--- config.mk ---
export PLATFORM = asap7
export DESIGN_NAME = decode_pipe_ctrl
export DESIGN_NICKNAME = d
export VERILOG_FILES = /design/src/rtl/decode_pkg.sv /design/src/rtl/decode_controller.sv /design/src/rtl/decode_pipe_ctrl.sv
export SDC_FILE = /design/constraint.sdc
export NUM_CORES = 1
export LEC_CHECK = 0
export CAP_MARGIN = 20
export CORE_MARGIN = 0.75
export CORE_UTILIZATION = 55
export CORNER = WC
export DETAILED_ROUTE_END_ITERATION = 8
export DONT_BUFFER_PORTS = 1
export HOLD_SLACK_MARGIN = 3.0
export PLACE_DENSITY = 0.71
export SETUP_SLACK_MARGIN = 2.0
export SKIP_LAST_GASP = 1
export SLEW_MARGIN = 15
export SYNTH_ARGS = -nofsm -noshare
export SYNTH_HDL_FRONTEND = slang
export SYNTH_HIERARCHICAL = 1
export SYNTH_MINIMUM_KEEP_SIZE = 0
export SYNTH_SLANG_ARGS = --single-unit
--- constraint.sdc ---
# times in ps, capacitances in fF
create_clock -name clk -period 1020 [get_ports clk]
set_input_delay 102 -clock clk [delete_from_list [all_inputs] [get_ports clk]]
set_output_delay 102 -clock clk [all_outputs]
set_load 1 [all_outputs]
--- src/rtl/decode_pkg.sv ---
// Shared decode definitions: opcodes, func7 patterns, memory access types, control bundle.
// No logic, constants and types only.
// Not applicable: no flow control in a package.
package decode_pkg;

  localparam logic [6:0] OP_R      = 7'b0110011;
  localparam logic [6:0] OP_IMM    = 7'b0010011;
  localparam logic [6:0] OP_LOAD   = 7'b0000011;
  localparam logic [6:0] OP_STORE  = 7'b0100011;
  localparam logic [6:0] OP_BRANCH = 7'b1100011;
  localparam logic [6:0] OP_JAL    = 7'b1101111;
  localparam logic [6:0] OP_JALR   = 7'b1100111;
  localparam logic [6:0] OP_AUIPC  = 7'b0010111;
  localparam logic [6:0] OP_LUI    = 7'b0110111;

  localparam logic [6:0] F7_BASE   = 7'b0000000;
  localparam logic [6:0] F7_ALT    = 7'b0100000;
  localparam logic [6:0] F7_MULDIV = 7'b0000001;

  typedef enum logic [1:0] {
    STORE_NONE = 2'b00,
    STORE_SB   = 2'b01,
    STORE_SH   = 2'b10,
    STORE_SW   = 2'b11
  } store_type_e;

  typedef enum logic [2:0] {
    LOAD_LB   = 3'b000,
    LOAD_LH   = 3'b001,
    LOAD_LW   = 3'b010,
    LOAD_LBU  = 3'b011,
    LOAD_LHU  = 3'b100,
    LOAD_NONE = 3'b111
  } load_type_e;

  typedef struct packed {
    logic        alu_src;
    logic        mem_write;
    logic        mem_read;
    logic        wb_reg_file;
    logic        invalid_inst;
    load_type_e  load_type;
    store_type_e store_type;
  } ctrl_t;

  // Bundle for an empty slot: nothing happens downstream.
  localparam ctrl_t CTRL_BUBBLE = '{
    alu_src: 1'b0, mem_write: 1'b0, mem_read: 1'b0, wb_reg_file: 1'b0,
    invalid_inst: 1'b0, load_type: LOAD_NONE, store_type: STORE_NONE
  };

  // Bundle for an undecodable instruction: side-effect free, but flagged.
  localparam ctrl_t CTRL_INVALID = '{
    alu_src: 1'b0, mem_write: 1'b0, mem_read: 1'b0, wb_reg_file: 1'b0,
    invalid_inst: 1'b1, load_type: LOAD_NONE, store_type: STORE_NONE
  };

endpackage

--- src/rtl/decode_controller.sv ---
// Combinational instruction decoder producing the control bundle and source-register usage.
// Latency: zero cycles, pure combinational.
// No backpressure: output follows the instruction fields every cycle.
module decode_controller
  import decode_pkg::*;
#(
  parameter bit SUPPORT_M = 1'b0
) (
  input  logic [6:0] opcode,
  input  logic [2:0] func3,
  input  logic [6:0] func7,
  output ctrl_t      ctrl,
  output logic       use_rs1,
  output logic       use_rs2
);

  logic bad;

  // Opcode/func decode; any unrecognised encoding collapses to the invalid bundle at the end.
  always_comb begin
    ctrl    = CTRL_BUBBLE;
    use_rs1 = 1'b0;
    use_rs2 = 1'b0;
    bad     = 1'b0;
    case (opcode)
      OP_R: begin
        use_rs1          = 1'b1;
        use_rs2          = 1'b1;
        ctrl.wb_reg_file = 1'b1;
        if (!((func7 == F7_BASE) ||
              ((func7 == F7_ALT) && ((func3 == 3'b000) || (func3 == 3'b101))) ||
              (SUPPORT_M && (func7 == F7_MULDIV)))) begin
          bad = 1'b1;
        end
      end
      OP_IMM: begin
        use_rs1          = 1'b1;
        ctrl.alu_src     = 1'b1;
        ctrl.wb_reg_file = 1'b1;
      end
      OP_LOAD: begin
        use_rs1          = 1'b1;
        ctrl.alu_src     = 1'b1;
        ctrl.mem_read    = 1'b1;
        ctrl.wb_reg_file = 1'b1;
        case (func3)
          3'b000:  ctrl.load_type = LOAD_LB;
          3'b001:  ctrl.load_type = LOAD_LH;
          3'b010:  ctrl.load_type = LOAD_LW;
          3'b100:  ctrl.load_type = LOAD_LBU;
          3'b101:  ctrl.load_type = LOAD_LHU;
          default: bad = 1'b1;
        endcase
      end
      OP_STORE: begin
        use_rs1        = 1'b1;
        use_rs2        = 1'b1;
        ctrl.alu_src   = 1'b1;
        ctrl.mem_write = 1'b1;
        case (func3)
          3'b000:  ctrl.store_type = STORE_SB;
          3'b001:  ctrl.store_type = STORE_SH;
          3'b010:  ctrl.store_type = STORE_SW;
          default: bad = 1'b1;
        endcase
      end
      OP_BRANCH: begin
        use_rs1 = 1'b1;
        use_rs2 = 1'b1;
      end
      OP_JAL: begin
        ctrl.wb_reg_file = 1'b1;
      end
      OP_JALR: begin
        use_rs1          = 1'b1;
        ctrl.alu_src     = 1'b1;
        ctrl.wb_reg_file = 1'b1;
      end
      OP_AUIPC, OP_LUI: begin
        ctrl.alu_src     = 1'b1;
        ctrl.wb_reg_file = 1'b1;
      end
      default: bad = 1'b1;
    endcase
    if (bad) begin
      ctrl = CTRL_INVALID;
    end
  end

endmodule

--- src/rtl/decode_pipe_ctrl.sv ---
// ID->EX control stage: decode, load-use hazard bubble, EX control register, invalid counter.
// Latency: one cycle from ID instruction to EX outputs.
// Backpressure: id_stall holds ID on hazard or ex_stall; ex_flush overrides both and kills EX.
module decode_pipe_ctrl
  import decode_pkg::*;
#(
  parameter bit SUPPORT_M = 1'b0,
  parameter bit HAZARD_EN = 1'b1,
  parameter int CNT_W     = 8
) (
  input  logic             clk,
  input  logic             rst,
  input  logic             id_valid,
  input  logic [31:0]      id_instr,
  input  logic             ex_stall,
  input  logic             ex_flush,
  output logic             id_stall,
  output logic             ex_valid,
  output logic             ex_alu_src,
  output logic             ex_mem_write,
  output logic             ex_mem_read,
  output logic             ex_wb_reg_file,
  output logic             ex_invalid_inst,
  output logic [2:0]       ex_mem_load_type,
  output logic [1:0]       ex_mem_store_type,
  output logic [4:0]       ex_rd,
  output logic [CNT_W-1:0] invalid_cnt
);

  localparam logic [CNT_W-1:0] CNT_MAX = '1;

  ctrl_t            id_ctrl;
  logic             use_rs1;
  logic             use_rs2;
  logic [4:0]       id_rd;
  logic [4:0]       id_rs1;
  logic [4:0]       id_rs2;
  logic             hazard;
  logic             load_id;

  ctrl_t            ex_ctrl_q;
  logic             ex_valid_q;
  logic [4:0]       ex_rd_q;
  logic [CNT_W-1:0] cnt_q;

  assign id_rd  = id_instr[11:7];
  assign id_rs1 = id_instr[19:15];
  assign id_rs2 = id_instr[24:20];

  decode_controller #(
    .SUPPORT_M (SUPPORT_M)
  ) u_decode (
    .opcode  (id_instr[6:0]),
    .func3   (id_instr[14:12]),
    .func7   (id_instr[31:25]),
    .ctrl    (id_ctrl),
    .use_rs1 (use_rs1),
    .use_rs2 (use_rs2)
  );

  // Load-use hazard: the load in EX produces a register the ID instruction reads.
  always_comb begin
    hazard = 1'b0;
    if (HAZARD_EN && ex_valid_q && ex_ctrl_q.mem_read && (ex_rd_q != 5'd0) && id_valid) begin
      hazard = (use_rs1 && (id_rs1 == ex_rd_q)) || (use_rs2 && (id_rs2 == ex_rd_q));
    end
  end

  assign id_stall = (hazard | ex_stall) & ~ex_flush;

  // ID contents are accepted into EX only when no flush, hold or hazard bubble wins.
  assign load_id = ~ex_flush & ~ex_stall & ~hazard & id_valid;

  // EX register: reset > flush bubble > hold > hazard bubble > load (empty ID loads a bubble).
  always_ff @(posedge clk) begin
    if (rst) begin
      ex_valid_q <= 1'b0;
      ex_ctrl_q  <= CTRL_BUBBLE;
      ex_rd_q    <= 5'd0;
    end else if (ex_flush) begin
      ex_valid_q <= 1'b0;
      ex_ctrl_q  <= CTRL_BUBBLE;
      ex_rd_q    <= 5'd0;
    end else if (ex_stall) begin
      ex_valid_q <= ex_valid_q;
      ex_ctrl_q  <= ex_ctrl_q;
      ex_rd_q    <= ex_rd_q;
    end else if (load_id) begin
      ex_valid_q <= 1'b1;
      ex_ctrl_q  <= id_ctrl;
      ex_rd_q    <= id_rd;
    end else begin
      ex_valid_q <= 1'b0;
      ex_ctrl_q  <= CTRL_BUBBLE;
      ex_rd_q    <= 5'd0;
    end
  end

  // Saturating count of invalid instructions actually entering EX.
  always_ff @(posedge clk) begin
    if (rst) begin
      cnt_q <= '0;
    end else if (load_id && id_ctrl.invalid_inst && (cnt_q != CNT_MAX)) begin
      cnt_q <= cnt_q + 1'b1;
    end
  end

  assign ex_valid          = ex_valid_q;
  assign ex_alu_src        = ex_ctrl_q.alu_src;
  assign ex_mem_write      = ex_ctrl_q.mem_write;
  assign ex_mem_read       = ex_ctrl_q.mem_read;
  assign ex_wb_reg_file    = ex_ctrl_q.wb_reg_file;
  assign ex_invalid_inst   = ex_ctrl_q.invalid_inst;
  assign ex_mem_load_type  = ex_ctrl_q.load_type;
  assign ex_mem_store_type = ex_ctrl_q.store_type;
  assign ex_rd             = ex_rd_q;
  assign invalid_cnt       = cnt_q;

endmodule

==> impl_metrics.ini, run 1 <==
[run_status]
status = finished clean

[clocking]
post_cts.repair.setup_buffers = 0
cts_root_buf = BUFx2
tritoncts = built
hold_buffers = 1
cts.clk_slew.worst_paths_ps = 70
cts_buffers = 3
clock_latency_ps = 75
htree_levels = 1
ctsResizeCount = 0
clk_path_buf_depth = 2
cts.sinks = 24

[route]
drt-initial-drc-count = 39
num_vias = 1691
routedWlPerCell_um = 1.97
drc = 0
vias_per_cell = 7.26
wl_m4_um = 51
m2_length_um = 170
detail-route-antenna-nets = 0
routed_wirelength_um = 459
first_pass_iters = 5
m3_wirelength_um = 213

[setup_path]
crit_path_start_kind = flop
crit_type = reg -> out
r2r.worst_path.cells = 6
worst_ep_required_time_ps = 918
critical_path_arrival_ps = 391
worstSetupStartpoint = ex_rd[2]
timing.rr.start = ex_rd[2]
cp_max_fo = 4
r2r_setup_slack_ps = 574
r2r_end = invalid_cnt[5]
endpoint_kind = output port

[layout]
nNetsFinal = 225
antenna_cells = 0
layout-area-overhead-vs-synth_pct = 0.562
multi_input_area_sq_um = 13.0
layout_commonest_cell = INVx1
drive_above_1_share_pct = 27.3
final_cell_mix = 40 x INVx1, 24 x DFFHQNx1, 16 x AO32x1, 11 x XOR2x2, 8 x AO21x1
seq_area_sq_um = 7.00
fill_cells = 231
instances_no_fill = 233

[sta]
rsz0062_at_grt = false
worst_pin_slew_ps = 144
finalHoldViolCount = 0
fin_crit_ps = 493
clock.fmax_mhz = 2030
hold_ws_ps = 19.0
finalCritPeriodShare_pct = 48.3
setup_viol = 0
slew_headroom_pct = 55.2
setup_tns_ps = 0
drv_slew = 0
fin_ws_ps = 527
finalClockSkew_ps = 7.61

[floorplanning]
core-area_sq_um = 40.2
die_w_um = 8.02
die_h_um = 8.02
fp.dieArea_sq_um = 64.4
io_pins = 62
start_util_pct = 58.2
fp-row-count = 23

[placement]
port_buffers = 0
post-place-ws_ps = 473
gp_congestion = 0.600
dp.cells = 228
hpwl_um = 373

[logic_synthesis]
yosysTopAreaCell = DFFHQNx1
syn_inst = 200
yosys_warnings = 33
synth.top_cell.area_share_pct = 29.9
ys_types = 35
ys_ff_latch = 24
synthTopCellsByArea = DFFHQNx1 30%, AO32x1 8.0%, XOR2x2 7.5%
synth_area_sq_um = 23.4
postSynthAreaPerCell_sq_um = 0.117
synth.net_count = 237
ys_seq_area_share_pct = 29.9

[pwr]
power_leakage_nw = 262
peakVddDrop_v = 0.000706
power_mw = 0.0371
power_density_nw_per_um2 = 1570

[grt]
busiest_layer = M2
grtUsagem2_pct = 18.8
gr-total-overflow = 0
grt_max_degree = 17
grt_pass1_vias = 1570
grt_pass1_wl_um = 718
use_m4_pct = 3.09
grt_usage_pct = 8.58
grtUsagem3_pct = 16.9

[worst_hold_path]
min_from = id_instr[11]
hold_path_end = ex_rd[4]
min_delay_path_depth = 1
hp-class = in -> reg

[job]
maxCapViolCount = 0
power breakdown:
group          switching [mW]  total (mW)  internal, mW  leakage, nW
clock network         0.00709     0.00985       0.00275         3.89
logic                 0.00230     0.00502       0.00252          195
registers            0.000146      0.0222        0.0220         63.0
sequential cells by signal (all words and copies together) (netlist names):
| name | count |
|---|---|
| invalid_cnt | 8 |
| ex_rd | 5 |
| ex_mem_read | 1 |
| ex_mem_write | 1 |
| ex_mem_load_type | 3 |
| ex_invalid_inst | 1 |
| ex_mem_store_type | 2 |
| ex_alu_src | 1 |
| ex_wb_reg_file | 1 |
| ex_valid | 1 |
cells in the mapped netlist, drive strengths merged:
cell type and instances:
DFFHQN 24, AND3 10, AOI221 1, AOI22 3, XOR2 11, OR3 7, NOR2 5, AND5 1
AO32 17, OA31 1, NAND3 1, AND4 10, INV 41, OR4 3, BUF 18, MAJ 1
AO21 9, OR5 3, AOI21 6, OA211 1, OAI21 2, OR2 6, OA21 4, AND2 8
NAND2 7
worst max-delay path by stage:
stage / depth (start not counted) / end
2_1_floorplan: 12 / invalid_cnt[1]
3_3_place_gp: 10 / invalid_cnt[5]
3_5_place_dp: 10 / invalid_cnt[5]
4_1_cts: 5 / id_stall
5_1_grt: 5 / id_stall
6_report: 5 / id_stall
worst max-delay path, stage by stage (launching register included):
cell and delay, ps:
DFFHQNx1 110, XOR2x2 59, AND4x1 46, AO32x2 54, AOI21x1 23, NOR2x1 23
cell families after synthesis:
logic type	count (synthesis)	share of synthesized area [%]
compound gates	44	21.9
xor+xnor	11	7.53
fa+ha+maj	1	0.560
buf+inv	59	14.4
flops	24	29.9
simple gates	61	25.7
cell type report:
cell class	count	share of cell area [%]
multi-input cells	117	55.4
flip-flops and latches	24	29.7
clock buffers	3	0.929
well taps	46	5.70
repair buffers	1	0.310
clock inverters	1	0.310
inverters	41	7.68
per-stage QoR:
step	instance area (sq um)	util, %
final	23.5	58.5
after global routing	23.5	58.5
after CTS	23.5	58.5
after detailed placement	23.2	57.6
after global placement	23.2	57.6
after floorplan	23.4	-
routing by layer:
layer,share of wire (%),up-vias
M7,0,-
M5,5.4,0
M2,37,858
M3,46,144
M1,-,656
M4,11,33
M6,0,0
Note: power is estimated with default switching activity, not from simulation.
==> run 2: changes to the inputs <==
--- a/config.mk
+++ b/config.mk
@@ -12,7 +12,7 @@
 export DETAILED_ROUTE_END_ITERATION = 8
 export DONT_BUFFER_PORTS = 1
 export HOLD_SLACK_MARGIN = 3.0
-export PLACE_DENSITY = 0.71
+export PLACE_DENSITY = 0.74
 export SETUP_SLACK_MARGIN = 2.0
 export SKIP_LAST_GASP = 1
 export SLEW_MARGIN = 15
==> constraint.sdc (replaced) <==
# times in ps, capacitances in fF
create_clock -name clk -period 418 [get_ports clk]
set_input_delay 41.8 -clock clk [delete_from_list [all_inputs] [get_ports clk]]
set_output_delay 41.8 -clock clk [all_outputs]
set_load 1 [all_outputs]
==> impl_metrics.ini, run 2 (synthesis results as in run 1) <==
[pwr]
peakVddDrop_v = 0.00149
switching_share_pct = 25.8
power_leakage_nw = 336
seq_power_share_pct = 57.4
power_density_nw_per_um2 = 3460
p_comb_share_pct = 17.5
p_switching_mw = 0.0243
pwr-share-clk_pct = 25.1
p_int_mw = 0.0695

[route]
drc = 0
drt-initial-drc-count = 23
first_pass_iters = 4
vias_per_cell = 6.85
routed_wirelength_um = 496
num_vias = 1912
detail-route-antenna-nets = 0
routedWlPerCell_um = 1.78

[job]
maxCapViolCount = 0

[layout]
nNetsFinal = 271
fill_cells = 231
layout_commonest_cell = BUFx2
utilization_pct = 67.5
largest_register_ffs = 8
layout-area-overhead-vs-synth_pct = 16.1
antenna_cells = 0
drive_above_1_share_pct = 42.9
final_cell_mix = 42 x BUFx2, 38 x INVx1, 24 x DFFHQNx1, 16 x AO32x1, 11 x XOR2x2
instances_no_fill = 279

[sta]
fin_ws_ps = -5.58
hold_ws_ps = 8.49
finalCritPeriodShare_pct = 101
finalHoldViolCount = 0
clock.fmax_mhz = 2360
slew_headroom_pct = 59.8
fin_crit_ps = 424
finalClockSkew_ps = 11.1
worst_pin_slew_ps = 129
setup_viol = 4
rsz0062_at_grt = true
drv_slew = 0

[clocking]
htree_levels = 1
clock_latency_ps = 77
cts.sinks = 24
cts_buffers = 3
tritoncts = built
cts_root_buf = BUFx2
cts.clk_slew.worst_paths_ps = 72
clk_path_buf_depth = 2

[setup_path]
worst_ep_required_time_ps = 376
critical_path_arrival_ps = 382
endpoint_kind = output port
crit_path_start_kind = flop
cp_max_fo = 4
crit_type = reg -> out

[run_status]
status = finished with violations
violations = negative setup slack

[floorplanning]
die_h_um = 8.02
start_util_pct = 58.2
fp-row-count = 23
die_w_um = 8.02
core-area_sq_um = 40.2
io_pins = 62
fp.dieArea_sq_um = 64.4

[placement]
dp.cells = 253
gp_congestion = 0.596
hpwl_um = 394
port_buffers = 0

[worst_hold_path]
hp-class = in -> reg

[grt]
grt_usage_pct = 9.50
gr-total-overflow = 0
grt_pass1_wl_um = 807
grt_max_degree = 15
grt_pass1_vias = 1825
## run 2: cell count changes in the layout (fill, tap and decap cells not counted), sizes merged
cell | previous run | this run
BUF | 4 | 49
NOR2 | 5 | 6
## run 2: repair_timing
item	CTS	global route
endpoints found under the hold margin	23	0
gates cloned	1	0
endpoints found under the setup margin	8	15
hold buffers	16	0
resized for setup	2	3
pin swaps	6	9
setup buffers	2	3
## run 2: area by class of cell
class | count | area, sq um | area share [%]
clock inverter | 1 | 0.0729 | 0.268
timing repair buffer | 46 | 3.51 | 12.9
multi-input combinational | 118 | 13.2 | 48.6
sequential | 24 | 7.00 | 25.8
tap | 46 | 1.34 | 4.94
clock buffer | 3 | 0.219 | 0.805
inverter | 41 | 1.84 | 6.76
## run 2: critical path, stage by stage (launching register included)
cell      delay, ps
DFFHQNx1        107
XOR2x2           61
AND4x1           42
AO32x2           53
AOI21x1          21
NOR2x1           25
## run 2: power by group through the flow
stage	logic [mW]	registers [mW]	clock network (mW)
2_1_floorplan	0.0118	0.0563	0
3_3_place_gp	0.0132	0.0563	0
3_5_place_dp	0.0135	0.0563	0
4_1_cts	0.0163	0.0540	0.0236
5_1_grt	0.0174	0.0541	0.0253
6_report	0.0165	0.0541	0.0236
## run 2: metal layers
layer / track usage (%) / up-vias / wire, um
M1: - / 749 / -
M2: 20.4 / 989 / 184
M3: 18.4 / 144 / 227
M4: 4.09 / 30 / 61
M5: 3.45 / 0 / 23
M6: 0 / 0 / 0
M7: 0 / - / 0
## run 2: worst paths after layout
path	cells past startpoint	from	slack, ps	endpoint
setup / recovery	5	ex_rd[2]	-6	id_stall
hold / removal	3	id_instr[7]	8	ex_rd[0]
setup reg to reg	7	ex_rd[0]	-4	ex_mem_load_type[1]
hold reg to reg	1	ex_mem_load_type[0]	79	ex_mem_load_type[0]
## run 2: stage by stage
step / worst slack (ps) / instance area, sq um / setup TNS, ps / total power, mW
2_1_floorplan: -66.0 / 23.5 / -380 / 0.0682
3_3_place_gp: -24.6 / 25.1 / -75.1 / 0.0695
3_5_place_dp: -30.7 / 25.1 / -134 / 0.0698
4_1_cts: -5.50 / 26.9 / -6.45 / 0.0940
5_1_grt: -20.7 / 27.2 / -104 / 0.0967
6_report: -5.58 / 27.2 / -13.1 / 0.0942
==> run 3: changes to the inputs <==
--- a/config.mk
+++ b/config.mk
@@ -7,12 +7,11 @@
 export LEC_CHECK = 0
 export CAP_MARGIN = 20
 export CORE_MARGIN = 0.75
-export CORE_UTILIZATION = 55
+export CORE_UTILIZATION = 25
 export CORNER = WC
 export DETAILED_ROUTE_END_ITERATION = 8
 export DONT_BUFFER_PORTS = 1
 export HOLD_SLACK_MARGIN = 3.0
-export PLACE_DENSITY = 0.74
 export SETUP_SLACK_MARGIN = 2.0
 export SKIP_LAST_GASP = 1
 export SLEW_MARGIN = 15
==> impl_metrics.ini, run 3 (synthesis results as in run 1) <==
[route]
first_pass_iters = 2
routedWlPerCell_um = 1.74
detail-route-antenna-nets = 0
num_vias = 1854
m2_length_um = 199
wl_m4_um = 48
vias_per_cell = 5.98
drt-initial-drc-count = 41
routed_wirelength_um = 540
m3_wirelength_um = 260
drc = 0

[setup_path]
crit_path_start_kind = flop
cp_num_buf_inv = 1
cpPeakStageDelay_ps = 105
r2r_setup_slack_ps = -17
slowest_stage = DFFHQNx1
crit_type = reg -> out
worst_ep_required_time_ps = 376
endpoint_kind = output port
cp_max_fo = 3
path_delay_family = flip-flops
crit_chain = XOR2x2, AND4x1, AO32x2, BUFx3, AOI21x1, NOR2x1
critical_path_arrival_ps = 396

[pwr]
p_switching_mw = 0.0249
p_comb_share_pct = 18.2
switching_share_pct = 26.1
peakVddDrop_v = 0.000693
p_int_mw = 0.0701
power_mw = 0.0954
power_leakage_nw = 352
pwr-share-clk_pct = 25.1
seq_power_share_pct = 56.7
power_density_nw_per_um2 = 3350

[sta]
fin_ws_ps = -19.5
slew_headroom_pct = 69.6
drv_slew = 0
finalCritPeriodShare_pct = 105
rsz0062_at_grt = true
hold_ws_ps = 9.87
setup_viol = 17
clock.fmax_mhz = 2290
setup_tns_ps = -202
fin_crit_ps = 438
worst_pin_slew_ps = 97.4
finalClockSkew_ps = 11.6
finalHoldViolCount = 0

[layout]
final_cell_mix = 46 x BUFx2, 38 x INVx1, 24 x DFFHQNx1, 16 x AO32x1, 11 x XOR2x2
layout_commonest_cell = BUFx2
drive_above_1_share_pct = 44.6
layout-area-overhead-vs-synth_pct = 21.7
largest_register_ffs = 8
nNetsFinal = 278
fin_area_sq_um = 28.5
antenna_cells = 0

[placement]
hpwl_um = 430
post-place-ws_ps = -37.2
port_buffers = 0
gp_congestion = 0.527
place_area_sq_um = 26.1

[floorplanning]
die_w_um = 11.2
start_util_pct = 25.6
io_pins = 62
fp-row-count = 35
core-area_sq_um = 91.3
fp.dieArea_sq_um = 125
die_h_um = 11.2

[clocking]
cts_buffers = 3
htree_levels = 1
cts.sinks = 24
cts_root_buf = BUFx2
clk_path_buf_depth = 2
clock_latency_ps = 78
tritoncts = built
cts.clk_slew.worst_paths_ps = 74

[grt]
gr-total-overflow = 0
grt_max_degree = 15
grt_pass1_wl_um = 846
grt_usage_pct = 5.33
grt_pass1_vias = 1843

[worst_hold_path]
hp-class = in -> reg

[job]
maxCapViolCount = 0

[run_status]
violations = negative setup slack
status = finished with violations
## run 3: timing repair
item | 4_1_cts | 5_1_grt
pin swaps | 5 | 11
hold buffers | 18 | 1
gates cloned | 1 | 0
hold endpoints to repair | 23 | 1
setup buffers | 2 | 2
resized for setup | 5 | 3
endpoints found under the setup margin | 8 | 24
## run 3: worst min-delay path: stages
cell and delay (ps):
AO32x1 26, AND3x2 26, AO32x1 27
## run 3: routing by layer
metal  GRT usage, %  vias to the layer above  share of wire, %
M1                -                      763                 -
M2             10.2                      961                37
M3             11.4                       93                48
M4             2.54                       37               8.9
M5             1.79                        0               5.6
M6                0                        0                 0
M7                0                        -                 0
## run 3: final timing paths
kind / startpoint / to / cells past startpoint
max: ex_rd[4] / id_stall / 6
min: id_instr[2] / ex_wb_reg_file / 3
max reg2reg: ex_rd[1] / ex_rd[4] / 8
min reg2reg: ex_mem_load_type[0] / ex_mem_load_type[0] / 1
## run 3: area by class of cell
cell class              instances  area, sq um
flip-flops and latches         24         7.00
fillers                       478         62.9
repair buffers                 53         4.13
multi-input cells             118         13.2
inverters                      41         1.84
clock buffers                   3        0.219
clock inverters                 1       0.0729
well taps                      70         2.04
## run 3: stage by stage
stage,cells,utilization (%)
2_1_floorplan,200,-
3_3_place_gp,282,28.6
3_5_place_dp,282,28.6
4_1_cts,307,30.8
5_1_grt,310,31.2
6_report,310,31.2
## run 3: power by group through the flow
stage | combinational, mW | sequential, mW | clock (mW)
final | 0.0173 | 0.0541 | 0.0240
after global routing | 0.0183 | 0.0542 | 0.0265
after CTS | 0.0169 | 0.0541 | 0.0249
after detailed placement | 0.0138 | 0.0563 | 0
after global placement | 0.0137 | 0.0563 | 0
after floorplan | 0.0118 | 0.0563 | 0
